### src/rtl/alu_pkg.sv
// Shared types for the ALU datapath: operation codes and step-checker states.
package alu_pkg;

  typedef enum logic [1:0] {
    ADD  = 2'b00,
    SUB  = 2'b01,
    MUL  = 2'b10,
    PASS = 2'b11
  } op_t;

  typedef enum logic [1:0] {
    EXP_OP = 2'b00,
    EXP_A  = 2'b01,
    EXP_C  = 2'b10
  } step_t;

endpackage

### src/rtl/shift_add_mult.sv
// Iterative unsigned shift-add multiplier, one multiplier bit per clock.
// The product output shows the value being written this cycle, so the last iteration can be consumed on its own edge.
module shift_add_mult #(
  parameter int WIDTH = 8
) (
  input  logic                 CLKb,
  input  logic                 RSTb,
  input  logic                 start,
  input  logic [WIDTH-1:0]     mcand,
  input  logic [WIDTH-1:0]     mplier,
  output logic                 busy,
  output logic                 done,
  output logic [2*WIDTH-1:0]   product
);

  localparam int CW = $clog2(WIDTH + 1);

  logic [2*WIDTH-1:0] mcand_q, mcand_d;
  logic [2*WIDTH-1:0] prod_q, prod_d;
  logic [WIDTH-1:0]   mplier_q, mplier_d;
  logic [CW-1:0]      cnt_q, cnt_d;
  logic               busy_q, busy_d;

  always_comb begin
    mcand_d  = mcand_q;
    prod_d   = prod_q;
    mplier_d = mplier_q;
    cnt_d    = cnt_q;
    busy_d   = busy_q;
    done     = 1'b0;
    if (start) begin
      mcand_d  = {{WIDTH{1'b0}}, mcand};
      mplier_d = mplier;
      prod_d   = '0;
      cnt_d    = CW'(WIDTH);
      busy_d   = 1'b1;
    end else if (busy_q) begin
      if (mplier_q[0]) prod_d = prod_q + mcand_q;
      mcand_d  = mcand_q << 1;
      mplier_d = mplier_q >> 1;
      cnt_d    = cnt_q - CW'(1);
      if (cnt_q == CW'(1)) begin
        busy_d = 1'b0;
        done   = 1'b1;
      end
    end
  end

  always_ff @(posedge CLKb or negedge RSTb) begin
    if (!RSTb) begin
      mcand_q  <= '0;
      prod_q   <= '0;
      mplier_q <= '0;
      cnt_q    <= '0;
      busy_q   <= 1'b0;
    end else begin
      mcand_q  <= mcand_d;
      prod_q   <= prod_d;
      mplier_q <= mplier_d;
      cnt_q    <= cnt_d;
      busy_q   <= busy_d;
    end
  end

  assign busy    = busy_q;
  assign product = prod_d;

endmodule

### src/rtl/alu_datapath.sv
// Responder for the enALU/enA/enC step sequence: op/operand registers, accumulator C,
// one-step ADD/SUB/PASS, iterative MUL with a deferred commit, and step-order policing.
//   state  | meaning
//   EXP_OP | waiting for enALU (operation select)
//   EXP_A  | waiting for enA (operand capture / start)
//   EXP_C  | waiting for enC (commit to C)
module alu_datapath
  import alu_pkg::*;
#(
  parameter int WIDTH = 8
) (
  input  logic             CLKb,
  input  logic             RSTb,
  input  logic             enALU,
  input  logic             enA,
  input  logic             enC,
  input  logic [1:0]       op_in,
  input  logic [WIDTH-1:0] data_in,
  output logic [WIDTH-1:0] C_out,
  output logic             ovf,
  output logic             busy,
  output logic             seq_err,
  output logic             ovr
);

  step_t            step_q, step_d;
  op_t              op_q, op_d;
  logic [WIDTH-1:0] a_q, a_d;
  logic [WIDTH-1:0] c_q, c_d;
  logic             ovf_q, ovf_d;
  logic             pend_q, pend_d;
  logic             seq_err_q, seq_err_d;
  logic             ovr_q, ovr_d;

  logic               any_en, only_alu, only_a, only_c;
  logic               acc_alu, acc_a, acc_c;
  logic               mul_start, mul_busy, mul_done;
  logic [2*WIDTH-1:0] product;
  logic [WIDTH:0]     add_w, sub_w;

  assign any_en   = enALU | enA | enC;
  assign only_alu = enALU & ~enA & ~enC;
  assign only_a   = ~enALU & enA & ~enC;
  assign only_c   = ~enALU & ~enA & enC;

  assign acc_alu = only_alu && (step_q == EXP_OP);
  assign acc_a   = only_a   && (step_q == EXP_A);
  assign acc_c   = only_c   && (step_q == EXP_C);

  assign mul_start = acc_a && !mul_busy && (op_q == MUL);

  assign add_w = {1'b0, c_q} + {1'b0, a_q};
  assign sub_w = {1'b0, c_q} - {1'b0, a_q};

  shift_add_mult #(.WIDTH(WIDTH)) u_mult (
    .CLKb    (CLKb),
    .RSTb    (RSTb),
    .start   (mul_start),
    .mcand   (data_in),
    .mplier  (c_q),
    .busy    (mul_busy),
    .done    (mul_done),
    .product (product)
  );

  always_comb begin
    step_d    = step_q;
    op_d      = op_q;
    a_d       = a_q;
    c_d       = c_q;
    ovf_d     = ovf_q;
    pend_d    = pend_q;
    seq_err_d = seq_err_q;
    ovr_d     = ovr_q;

    if (any_en && !(acc_alu || acc_a || acc_c)) seq_err_d = 1'b1;

    if (acc_alu) begin
      op_d   = op_t'(op_in);
      step_d = EXP_A;
    end

    // A dropped enA still advances the checker; ovr is the only trace of it.
    if (acc_a) begin
      step_d = EXP_C;
      if (mul_busy) ovr_d = 1'b1;
      else if (op_q != MUL) a_d = data_in;
    end

    if (acc_c) step_d = EXP_OP;

    // enC landing on the final multiply iteration commits on that same edge.
    if (mul_done && (pend_q || acc_c)) begin
      c_d    = product[WIDTH-1:0];
      ovf_d  = |product[2*WIDTH-1:WIDTH];
      pend_d = 1'b0;
    end else if (acc_c && mul_busy) begin
      pend_d = 1'b1;
    end else if (acc_c) begin
      case (op_q)
        ADD: begin
          c_d   = add_w[WIDTH-1:0];
          ovf_d = add_w[WIDTH];
        end
        SUB: begin
          c_d   = sub_w[WIDTH-1:0];
          ovf_d = sub_w[WIDTH];
        end
        MUL: begin
          c_d   = product[WIDTH-1:0];
          ovf_d = |product[2*WIDTH-1:WIDTH];
        end
        PASS: begin
          c_d   = a_q;
          ovf_d = 1'b0;
        end
      endcase
    end
  end

  always_ff @(posedge CLKb or negedge RSTb) begin
    if (!RSTb) begin
      step_q    <= EXP_OP;
      op_q      <= ADD;
      a_q       <= '0;
      c_q       <= '0;
      ovf_q     <= 1'b0;
      pend_q    <= 1'b0;
      seq_err_q <= 1'b0;
      ovr_q     <= 1'b0;
    end else begin
      step_q    <= step_d;
      op_q      <= op_d;
      a_q       <= a_d;
      c_q       <= c_d;
      ovf_q     <= ovf_d;
      pend_q    <= pend_d;
      seq_err_q <= seq_err_d;
      ovr_q     <= ovr_d;
    end
  end

  assign C_out   = c_q;
  assign ovf     = ovf_q;
  assign busy    = mul_busy;
  assign seq_err = seq_err_q;
  assign ovr     = ovr_q;

endmodule
### config.mk
export PLATFORM = ihp-sg13g2
export DESIGN_NAME = alu_datapath
export DESIGN_NICKNAME = d
export VERILOG_FILES = /design/src/rtl/alu_pkg.sv /design/src/rtl/shift_add_mult.sv /design/src/rtl/alu_datapath.sv
export SDC_FILE = /design/constraint.sdc
export NUM_CORES = 1
export LEC_CHECK = 0
export BUFFER_PORTS_ARGS = -buffer_cell sg13g2_buf_2
export CORE_MARGIN = 30
export CORE_UTILIZATION = 56
export DETAILED_ROUTE_END_ITERATION = 6
export PLACE_DENSITY = 0.75
export SLEW_MARGIN = 30
export SYNTH_ARGS = -nofsm -noshare
export SYNTH_HDL_FRONTEND = slang
export SYNTH_HIERARCHICAL = 1
export SYNTH_SLANG_ARGS = --single-unit
### constraint.sdc
create_clock -name CLKb -period 2.2 [get_ports CLKb]
set_clock_uncertainty 0.15 [all_clocks]
set_input_delay 0.22 -clock CLKb [delete_from_list [all_inputs] [get_ports CLKb]]
set_output_delay 0.22 -clock CLKb [all_outputs]
set_load 0.03 [all_outputs]
# Word-level counts from Yosys, hierarchy flattened
# Index checks and enable logic that the tools add are counted.
# word_totals
output_inout_bits,12
inputBits,15
register_bits,69
word_cells,88
# classes
n_bitwise,12
eq_ne,8
reduce_logical,23
add_sub_neg,4
n_mux,28
# op_table
operator,n
16-bit two-way mux,5
8-bit two-way mux,5
8-bit case mux with 4 select lines,1
16-bit adder,1
1-bit two-way mux,11
8-bit by 8-bit adder with 9-bit output,1
8-bit by 8-bit subtractor with 9-bit output,1
1-bit logical AND,8
4-bit two-way mux,2
8-bit OR reduction,1
1-bit AND,6
"2-bit == test, second input constant",3
2-bit two-way mux,3
2-bit nonzero test,3
"2-bit by 1-bit == test with 1-bit output, second input constant",2
"4-bit by 1-bit == test with 1-bit output, second input constant",1
2-bit zero test,2
"2-bit inequality test, second input constant",2
1-bit inverter,4
1-bit case mux with 4 select lines,1
2-bit AND reduction,2
"4-bit by 1-bit subtractor with 4-bit output, second input constant",1
1-bit logical OR,3
3-bit AND reduction,1
3 further kinds,5

# Depth between registers and ports, before layout
# Gate-level depths: netlist (run 1).
# depth
word_depth,12
depth_mapped,16
depth_no_buf,16

# Modules after synthesis
# The synthesis (run 1) kept the hierarchy.
# modules_own_cells
mod,seq_area_each_um2,area_each_um2,cells_per_inst,instances
shift_add_mult,2204.5,4777.2,319,1
alu_datapath,1175.7,3826.3,293,1

# Worst setup path after synthesis (run 1)
# No wires, ideal clock.
# synth_path
path_kind,flip-flop to flip-flop
start,register u_mult.mcand_q[1]
end,"register ovf_q, in the netlist ovf"
slack_ps,57
stages_incl_launch_ff,15
path_buffers,0
period_less_slack_ps,2143
t_required_ps,1927
setup_time_ps,123
t_arrival_ps,1870
path_cell_list,dfrbpq_1 > a22oi_1 > o21ai_1 > a21o_1 > a21o_2 > a221oi_1 > o21ai_1 > and3_1 > nor4_2 > xor2_1 > nor2_1 > nor4_1 > nand2_1 > a221oi_1 > nand2b_1
# synth_via
elab_chain_cells,9
# synth_lines
element,line,rtl
from (decl),shift_add_mult.sv:18,"logic [2*WIDTH-1:0] mcand_q, mcand_d;"
from (signal assigned),shift_add_mult.sv:57,mcand_q <= mcand_d;
16-bit adder *,shift_add_mult.sv:38,if (mplier_q[0]) prod_d = prod_q + mcand_q;
16-bit two-way mux *,shift_add_mult.sv:38,
16-bit two-way mux *,shift_add_mult.sv:37,end else if (busy_q) begin
16-bit two-way mux *,shift_add_mult.sv:31,if (start) begin
named net product[15],alu_datapath.sv:38,logic [2*WIDTH-1:0] product;
8-bit OR reduction *,"alu_datapath.sv:95, alu_datapath.sv:111",
1-bit case mux with 4 select lines,alu_datapath.sv:100,case (op_q)
1-bit two-way mux,alu_datapath.sv:99,end else if (acc_c) begin
1-bit two-way mux,alu_datapath.sv:97,end else if (acc_c && mul_busy) begin
1-bit two-way mux *,alu_datapath.sv:93,if (mul_done && (pend_q || acc_c)) begin
to (signal assigned),alu_datapath.sv:136,ovf_q <= ovf_d;
to (decl),alu_datapath.sv:30,"logic ovf_q, ovf_d;"
# The timed path passes the listed nets; every way through them passes the cells marked *. The select of a mux whose other input is x is not followed.
# A chain may end at the register's enable or synchronous reset.

# Final worst setup path (run 1)
# layout_path
start,register u_mult.prod_q[1]
end,"register ovf_q, in the netlist ovf"
# layout_via
elab_chain_cells,9
# layout_lines
element,line,rtl
from (decl),shift_add_mult.sv:19,"logic [2*WIDTH-1:0] prod_q, prod_d;"
from (signal assigned),shift_add_mult.sv:58,prod_q <= prod_d;
16-bit adder *,shift_add_mult.sv:38,
16-bit two-way mux *,shift_add_mult.sv:38,
16-bit two-way mux *,shift_add_mult.sv:37,
16-bit two-way mux *,shift_add_mult.sv:31,
named net product[15],alu_datapath.sv:38,
8-bit OR reduction *,"alu_datapath.sv:95, alu_datapath.sv:111",
1-bit case mux with 4 select lines,alu_datapath.sv:100,
1-bit two-way mux,alu_datapath.sv:99,
1-bit two-way mux,alu_datapath.sv:97,
1-bit two-way mux *,alu_datapath.sv:93,
# Marks and branches as above.

==> reports/results.tsv, run 1 <==
metric	value	unit
synth_flop_cell	dfrbpq_1	
drive_gt1_share	10.1	%
hold_viol	0	
portBuffers	26	
status	complete, but fails checks	
synth_area	8600	um^2
synth-seq-cells	69	
ir_worst_vdd	0.0100	V
grt_pass1_vias	4668	
nNetsFinal	758	
drc	0	
p_sw	0.00222	W
combPwrFrac	41.3	%
num_vias	4862	
drtPass1Iterations	5	
antenna_found_initial	0	
start_kind	flop	
period_needed	2.26	ns
cts_tree	built	
setup_ws	-0.0566	ns
p_per_area	619	nW/um^2
clkSinkCount	69	
synthCells	612	
cp.arrival	2.32	ns
core_area	14900	um^2
taps	0	
die_area	33800	um^2
internal_power	0.00402	W
timing.final.crit_share	103	%
h-tree-depth	4	
path_clk_slew	0.03	ns
cp.required	2.26	ns
synthTopCellsByArea	dfrbpq_1 39%, a21oi_1 7.1%, o21ai_1 7.0%	
finalInstanceArea	10100	um^2
wl_per_cell	24.0	um
grt_usage	7.21	%
syn_nets	627	
grt_max_degree	17	
fanout_violations	1	
min_path_type	input port to flop	
fp.dieH	184	um
cp_max_fo	4	
critPathCaptureType	flop	
critical_path_class	flop to flop	
avgSynthCellArea	14.1	um^2
slew_headroom	87.1	%
synth.top_cell.area_share	39.3	%
hpwl	13700	um
fin_total_pwr	0.00624	W
drtIter0Drc	285	
start_util	57.7	%
rows	32	
setup_viol	1	
numCtsBuffers	17	
max-clock-path-buffers	2	
worstMarginPinSlew	0.323	ns
postRouteWirelength	18000	um
vias_per_cell	6.47	
ys_types	36	
insertion_delay	0.34	ns
io_pins	27	
dp_slack	-0.110	ns
grt_pass1_wl	28900	um
synth.largest_area_cell	dfrbpq_1	
seqPwrFrac	43.6	%
leakage	357	nW
yosys-top-cells-count	79 x nand2_1, 69 x dfrbpq_1, 67 x a21oi_1, 66 x o21ai_1, 55 x nor2_1	
routabilityCongestion	0.478	
die_w	184	um
fmax	443	MHz
ys_seq_area_share	39.3	%
clock_power_share	15.0	%
drtAntennaViolNets	0	
synth.most_common_cell	nand2_1	
maxCapViolations	0	
n_antenna_cell	0	
violations	fanout limit, setup timing	
swShare	35.5	%
area_growth	17.1	%
overflow	0	
cts-root-buf	buf_4	
place_area	9190	um^2
finalMaxSlewViolations	0	
yosys_warnings	4	
rsz0062_at_grt	true	
==> kinds of logic (layout without fill, tap and decap cells) <==
kind of cell | after synthesis | in the layout | synth area share, %
and+or+nand+nor | 271 | 271 | 27.2
xor gates and xnor gates | 36 | 36 | 6.07
AOI/OAI and AO/OA | 171 | 171 | 19.7
DFF | 69 | 69 | 39.3
buffers and inverters | 52 | 192 | 4.75
muxes | 13 | 13 | 2.99
==> sequential cells by signal, indices dropped and copies added, names as in the netlist <==
name             count
u_mult/mcand_q      16
u_mult/prod_q       16
C_out                8
a_q                  8
u_mult/mplier_q      8
u_mult/cnt_q         4
op_q                 2
step_q               2
ovf                  1
ovr                  1
pend_q               1
seq_err              1
u_mult/busy          1
==> worst paths after layout <==
path	depth (start not counted)	slack, ns	start	endpoint
hold / removal	3	0.04	enALU	step_q[0]
setup / recovery	14	-0.06	u_mult/prod_q[1]	ovf
setup reg to reg	14	-0.06	u_mult/prod_q[1]	ovf
hold reg to reg	1	0.14	ovr	ovr
min in group asynchronous	2	0.32	RSTb	u_mult/prod_q[3]
max in group asynchronous	5	1.02	RSTb	u_mult/prod_q[15]
==> per-layer routing <==
metal / track usage (%) / vias up / wire [um]
Metal4: 0.0656 / 4 / 927
Metal5: 0 / - / 7
Metal1: - / 2464 / -
Metal3: 10.2 / 184 / 7090
Metal2: 19.6 / 2210 / 9990
==> critical path, cell delays in order, from the launching register on <==
cell      delay (ns)
dfrbpq_2        0.20
a22oi_1         0.11
o21ai_1         0.10
a21o_1          0.13
a21o_2          0.14
a221oi_1        0.21
o21ai_1         0.15
and3_1          0.12
nor4_2          0.15
xor2_1          0.13
nor2_1          0.06
nor4_2          0.19
nand2_2         0.10
a221oi_1        0.14
nand2b_1        0.08
==> power groups by stage <==
stage | logic, W | registers (W) | clock network, W
after global placement | 0.00233 | 0.00270 | 0
after global routing | 0.00284 | 0.00277 | 0.000998
final | 0.00258 | 0.00272 | 0.000936
after floorplan | 0.00181 | 0.00269 | 0
after detailed placement | 0.00242 | 0.00272 | 0
after CTS | 0.00251 | 0.00271 | 0.000948
==> layout make-up <==
cell class	count	area [um^2]
multi-input combinational	491	4910
fill	764	4840
sequential	69	3390
timing repair buffer	139	1200
clock buffer	17	392
inverter	25	140
clock inverter	11	59.9
==> stage by stage <==
step / TNS, ns / utilization, % / hold WS (ns) / std cells
after global placement: -0.0593 / 61.6 / 0.121 / 695
after detailed placement: -0.173 / 61.6 / 0.127 / 695
after global routing: -0.276 / 67.5 / 0.00954 / 752
after floorplan: 0 / - / 0.127 / 612
after CTS: -0.0225 / 67.2 / 0.0206 / 753
final: -0.0566 / 67.5 / 0.0406 / 752
==> cells in the final DEF (no fill, tap or decap), types with 3 or more instances in the layout <==
cell type      synthesis  routed
buf_1                 20      95
nand2_1               79      78
dfrbpq_1              69      66
o21ai_1               66      66
a21oi_1               67      63
nor2_1                55      50
inv_1                 23      34
buf_2                  1      30
xnor2_1               24      24
and2_1                22      22
nand2b_1              19      19
nand3_1               18      18
buf_8                  3      17
a221oi_1              13      13
nor4_1                15      12
or2_1                 12      12
a22oi_1               12      12
xor2_1                12      12
dlygate4sd3_1          0      12
nor3_1                13      11
a21o_1                11      11
mux2_1                11      11
nor2b_1               10      10
nand4_1                8       8
and3_1                 7       7
nor2_2                 1       6
or3_1                  6       6
a21oi_2                1       5
nor4_2                 1       4
nand3b_1               3       3
dfrbpq_2               0       3
==> repair_timing <==
item	CTS	global route
hold buffers	12	0
setup buffers	18	4
setup endpoints to repair	2	5
gates resized for setup	9	12
endpoints found under the hold margin	22	0
pin swaps	12	8
(Power assumes the default switching activity.)
==> run 2: changes to the inputs <==
SETUP_SLACK_MARGIN = 0.2   (was unset)
==> run 2 against run 1 <==
Against the previous run: the flow still finishes with violations (fanout limit, setup timing); setup slack worse by 0.016 ns; sequential share of layout area rose by 0.45 points; clock power shrank 0.4%; largest cell class unchanged; utilization fell by 0.94 points; via count is 0.78% higher; maximum frequency decreased by 0.69%; combinational power is 3% lower; critical path depth is the same; clock-buffer cell count did not move; global-route usage barely moved; critical endpoint unchanged; hold slack worse by 0.022 ns.
==> reports/results.tsv, run 2 (synthesized netlist as in run 1, its figures left out) <==
metric	value	unit
mostFrequentLayoutCell	buf_1	
grt_usage	7.18	%
reg.largest.list	u_mult/mcand_q (16), u_mult/prod_q (16)	
place_area	9200	um^2
routed-wl-metal4	914	um
setup_viol	1	
critical_path_class	flop to flop	
finalMaxSlewViolations	0	
ir_worst_vdd	0.00799	V
antenna_found_initial	0	
grt_pass1_vias	4586	
portBuffers	26	
cts_tree	built	
metal2_length	9690	um
seqPwrFrac	44.4	%
cp.required	2.26	ns
cp.arrival	2.33	ns
grt_pass1_wl	28600	um
die_area	33800	um^2
h-tree-depth	4	
drtPass1Iterations	4	
combPwrFrac	40.5	%
violations	fanout limit, setup timing	
internal_power	0.00398	W
drtIter0Drc	394	
numCtsBuffers	17	
hpwl	13700	um
clock_power_share	15.1	%
start_util	57.7	%
final_cell_mix	82 x buf_1, 76 x nand2_1, 67 x dfrbpq_1, 67 x a21oi_1, 66 x o21ai_1	
status	complete, but fails checks	
clkSinkCount	69	
nNetsFinal	744	
maxCapViolations	0	
num_vias	4900	
dp_slack	-0.101	ns
slew_headroom	86.1	%
hold_viol	0	
drtAntennaViolNets	0	
fmax	440	MHz
swShare	35.4	%
worstMarginPinSlew	0.348	ns
routabilityCongestion	0.477	
grt_max_degree	17	
wl_per_cell	23.9	um
area_growth	15.5	%
max-clock-path-buffers	2	
leakage	367	nW
path_clk_slew	0.03	ns
fp.dieH	184	um
timing.final.crit_share	103	%
finalInstanceArea	9940	um^2
setup_ws	-0.0724	ns
cp_max_fo	4	
drc	0	
wl_metal3	7010	um
taps	0	
drive_gt1_share	9.62	%
postRouteWirelength	17600	um
fanout_violations	1	
core_area	14900	um^2
insertion_delay	0.34	ns
rsz0062_at_grt	true	
hold_slack	0.0190	ns
p_sw	0.00218	W
period_needed	2.27	ns
fin_util	66.6	%
die_w	184	um
vias_per_cell	6.64	
io_pins	27	
p_per_area	619	nW/um^2
rows	32	
min_path_type	input port to flop	
overflow	0	
critPathCaptureType	flop	
cts-root-buf	buf_4	
start_kind	flop	
n_antenna_cell	0	
run 2: final cells by class:
type	instances	area [um^2]
repair buffers	125	1070
multi-input cells	491	4890
inverters	25	140
clock inverters	11	59.9
fillers	756	4980
clock buffers	17	392
flip-flops and latches	69	3380
run 2: final timing paths:
path                                         from          endpoint  slack (ns)  depth (start not counted)
worst min-delay path                        enALU         step_q[0]        0.02                          3
worst min register to register            seq_err           seq_err        0.15                          2
max in group asynchronous                    RSTb  u_mult/prod_q[4]        0.98                          5
worst max register to register  u_mult/mcand_q[1]               ovf       -0.07                         14
worst max-delay path            u_mult/mcand_q[1]               ovf       -0.07                         14
min in group asynchronous                    RSTb            a_q[2]        0.30                          2
run 2: worst max-delay path, stage by stage, from the launching register on:
cell	delay, ns
dfrbpq_2	0.19
a22oi_1	0.11
o21ai_1	0.10
a21o_1	0.13
a21o_2	0.16
a221oi_1	0.20
o21ai_1	0.17
and3_1	0.12
nor4_2	0.15
xor2_1	0.15
nor2_1	0.07
nor4_2	0.13
nand2_2	0.09
a221oi_1	0.15
nand2b_1	0.08
run 2: routing by layer:
layer | vias to the layer above | GRT usage [%] | part of all wire (%)
Metal5 | - | 0 | 0.085
Metal1 | 2443 | - | -
Metal4 | 2 | 0.223 | 5.2
Metal2 | 2251 | 19.1 | 55
Metal3 | 204 | 10.3 | 40
run 2: power by group through the flow:
stage / Sequential, W / Combinational [W] / Clock [W]
6_report: 0.00273 / 0.00249 / 0.000932
5_1_grt: 0.00278 / 0.00276 / 0.00100
4_1_cts: 0.00273 / 0.00244 / 0.000946
3_5_place_dp: 0.00274 / 0.00240 / 0
3_3_place_gp: 0.00271 / 0.00232 / 0
2_1_floorplan: 0.00269 / 0.00181 / 0
run 2: what timing repair did:
item / CTS / global route
endpoints found under the setup margin: 3 / 16
setup buffers: 1 / 1
gates resized for setup: 6 / 11
pin swaps: 5 / 5
hold buffers: 12 / 0
hold endpoints to repair: 24 / 0
run 2: per-stage QoR:
| stage | std cells | power (W) | TNS, ns |
|---|---|---|---|
| floorplan | 612 | 0.00450 | 0 |
| global placement | 696 | 0.00503 | -0.0480 |
| detailed placement | 696 | 0.00514 | -0.101 |
| CTS | 737 | 0.00611 | -0.0520 |
| global route | 738 | 0.00654 | -0.223 |
| finish | 738 | 0.00616 | -0.0724 |
==> run 3: changes to the inputs <==
CELL_PAD_IN_SITES_DETAIL_PLACEMENT = 0   (was unset)
CELL_PAD_IN_SITES_GLOBAL_PLACEMENT = 1   (was unset)
CORE_UTILIZATION = 44   (was 56)
PLACE_DENSITY = 0.74   (was 0.75)
==> run 3 against run 2 <==
Against the previous run: the run still ends with fanout limit, setup timing unresolved; global-route usage decreased by 0.96 points; non-clock buffer count increased by 13; flip-flop and latch count unchanged; critical path depth increased by 2; combinational power increased by 3%; total power increased by 11%; sequential power about the same; utilization decreased by 12 points; sequential share of layout area decreased by 1.5 points; hold slack improved by 0.0040 ns; first-iteration DRC count decreased by 37%; final area increased by 4.6%; largest power group unchanged; highest routed layer is now Metal4.
==> reports/results.tsv, run 3 (synthesized netlist as in run 1, its figures left out) <==
metric	value	unit
path_clk_slew	0.03	ns
cp_max_fo	4	
critPathTopFamily	compound AO/OA/AOI/OAI gates	
taps	0	
h-tree-depth	4	
die_w	200	um
fp.dieH	200	um
max-clock-path-buffers	2	
critPathCapture	ovf	
core_area	18900	um^2
final_cell_mix	95 x buf_1, 77 x nand2_1, 68 x dfrbpq_1, 67 x a21oi_1, 66 x o21ai_1	
critical_path_class	flop to flop	
postRouteWirelength	18400	um
status	complete, but fails checks	
grt_pass1_vias	4620	
crit_cells	16	
cp.arrival	2.29	ns
hpwl	14300	um
slowest_stage	dfrbpq_2	
timing.final.crit_share	103	%
critPathCaptureType	flop	
wl_per_cell	24.5	um
grt_usage	6.22	%
leakage	592	nW
drive_gt1_share	9.32	%
cp_cell_sequence	a22oi_1 > o21ai_1 > a21o_1 > a21o_2 > a221oi_1 > o21ai_1 > buf_1 > buf_1 > and3_1 > nor4_2 > xor2_1 > nor2_1 > nor4_2 > nand2_2 > a221oi_1 > nand2b_1	
hold_viol	0	
slew_headroom	86.9	%
maxCapViolations	0	
drtAntennaViolNets	0	
reg.largest.list	u_mult/mcand_q (16), u_mult/prod_q (16)	
die_area	39900	um^2
setup_viol	1	
fmax	441	MHz
drc	0	
p_per_area	657	nW/um^2
metal2_length	10400	um
drtIter0Drc	250	
period_needed	2.27	ns
crit_start	u_mult/mcand_q[1]	
ir_worst_vdd	0.0279	V
rsz0062_at_grt	true	
area_growth	20.8	%
antenna_found_initial	0	
vias_per_cell	6.40	
rows	36	
portBuffers	26	
insertion_delay	0.29	ns
routed-wl-metal4	693	um
dp_slack	-0.0755	ns
clkSinkCount	69	
finalMaxSlewViolations	0	
grt_pass1_wl	29000	um
nNetsFinal	757	
drtPass1Iterations	4	
path_buf_inv	2	
timing.rr.start	u_mult/mcand_q[1]	
violations	fanout limit, setup timing	
ff2ff_path_depth	16	
fanout_violations	1	
routabilityCongestion	0.473	
overflow	0	
io_pins	27	
worstMarginPinSlew	0.329	ns
wl_metal3	7330	um
start_kind	flop	
slowest_delay	0.19	ns
cp.required	2.22	ns
min_path_type	input port to asynchronous set/reset pin	
num_vias	4809	
setup_ws	-0.0679	ns
cts_tree	built	
start_util	45.4	%
numCtsBuffers	17	
mostFrequentLayoutCell	buf_1	
n_antenna_cell	0	
r2r_end	ovf	
cts-root-buf	buf_8	
rrSetupSlack	-0.07	ns
fin_util	54.9	%
grt_max_degree	17	
==> run 3: cell type report <==
type                       count  area (um^2)
sequential                    69         3380
fill                        1101         8550
clock inverter                11         59.9
multi-input combinational    491         4890
timing repair buffer         138         1170
inverter                      25          140
clock buffer                  17          749
==> run 3: report_power, final <==
part | switching [W] | internal (W)
clock | 0.000451 | 0.00110
combinational | 0.00147 | 0.00109
sequential | 0.000357 | 0.00236
==> run 3: worst min path at each step <==
stage | from | end | slack (ns) | depth (start not counted)
after floorplan | u_mult/mplier_q[7] | u_mult/mplier_q[7] | 0.13 | 2
after global placement | seq_err | seq_err | 0.12 | 2
after detailed placement | ovr | ovr | 0.13 | 1
after CTS | RSTb | u_mult/busy | 0.008 | 1
after global routing | RSTb | ovr | 0.01 | 1
final | RSTb | u_mult/busy | 0.02 | 1
==> run 3: timing repair <==
action,CTS,global route
endpoints found under the setup margin,3,8
gates cloned,0,0
hold endpoints to repair,20,0
setup buffers,7,7
hold buffers,11,0
gates resized for setup,8,6
pin swaps,5,3
==> run 3: worst reg2reg max path, delay by kind of cell (launching register included) <==
family / cells / stage delay, ns
DFF: 1 / 0.19
xor gates and xnor gates: 1 / 0.13
AOI/OAI and AO/OA: 7 / 0.95
and+or+nand+nor: 6 / 0.55
buffers and inverters: 2 / 0.19
==> run 3: routing by layer <==
| layer | vias up | track usage [%] | part of all wire (%) |
|---|---|---|---|
| Metal1 | 2471 | - | - |
| Metal2 | 2202 | 16.9 | 56 |
| Metal3 | 136 | 8.87 | 40 |
| Metal4 | 0 | 0 | 3.8 |
| Metal5 | - | 0 | 0 |
==> run 3: metrics by stage <==
stage | hold WS (ns) | power (W) | cells | instance area (um^2) | TNS (ns)
final | 0.0229 | 0.00683 | 751 | 10400 | -0.0679
after floorplan | 0.127 | 0.00450 | 612 | 8620 | 0
after CTS | 0.00761 | 0.00679 | 744 | 10300 | 0
after global placement | 0.123 | 0.00511 | 698 | 9230 | -0.0325
after detailed placement | 0.130 | 0.00517 | 698 | 9230 | -0.0755
after global routing | 0.0134 | 0.00723 | 751 | 10400 | -0.248
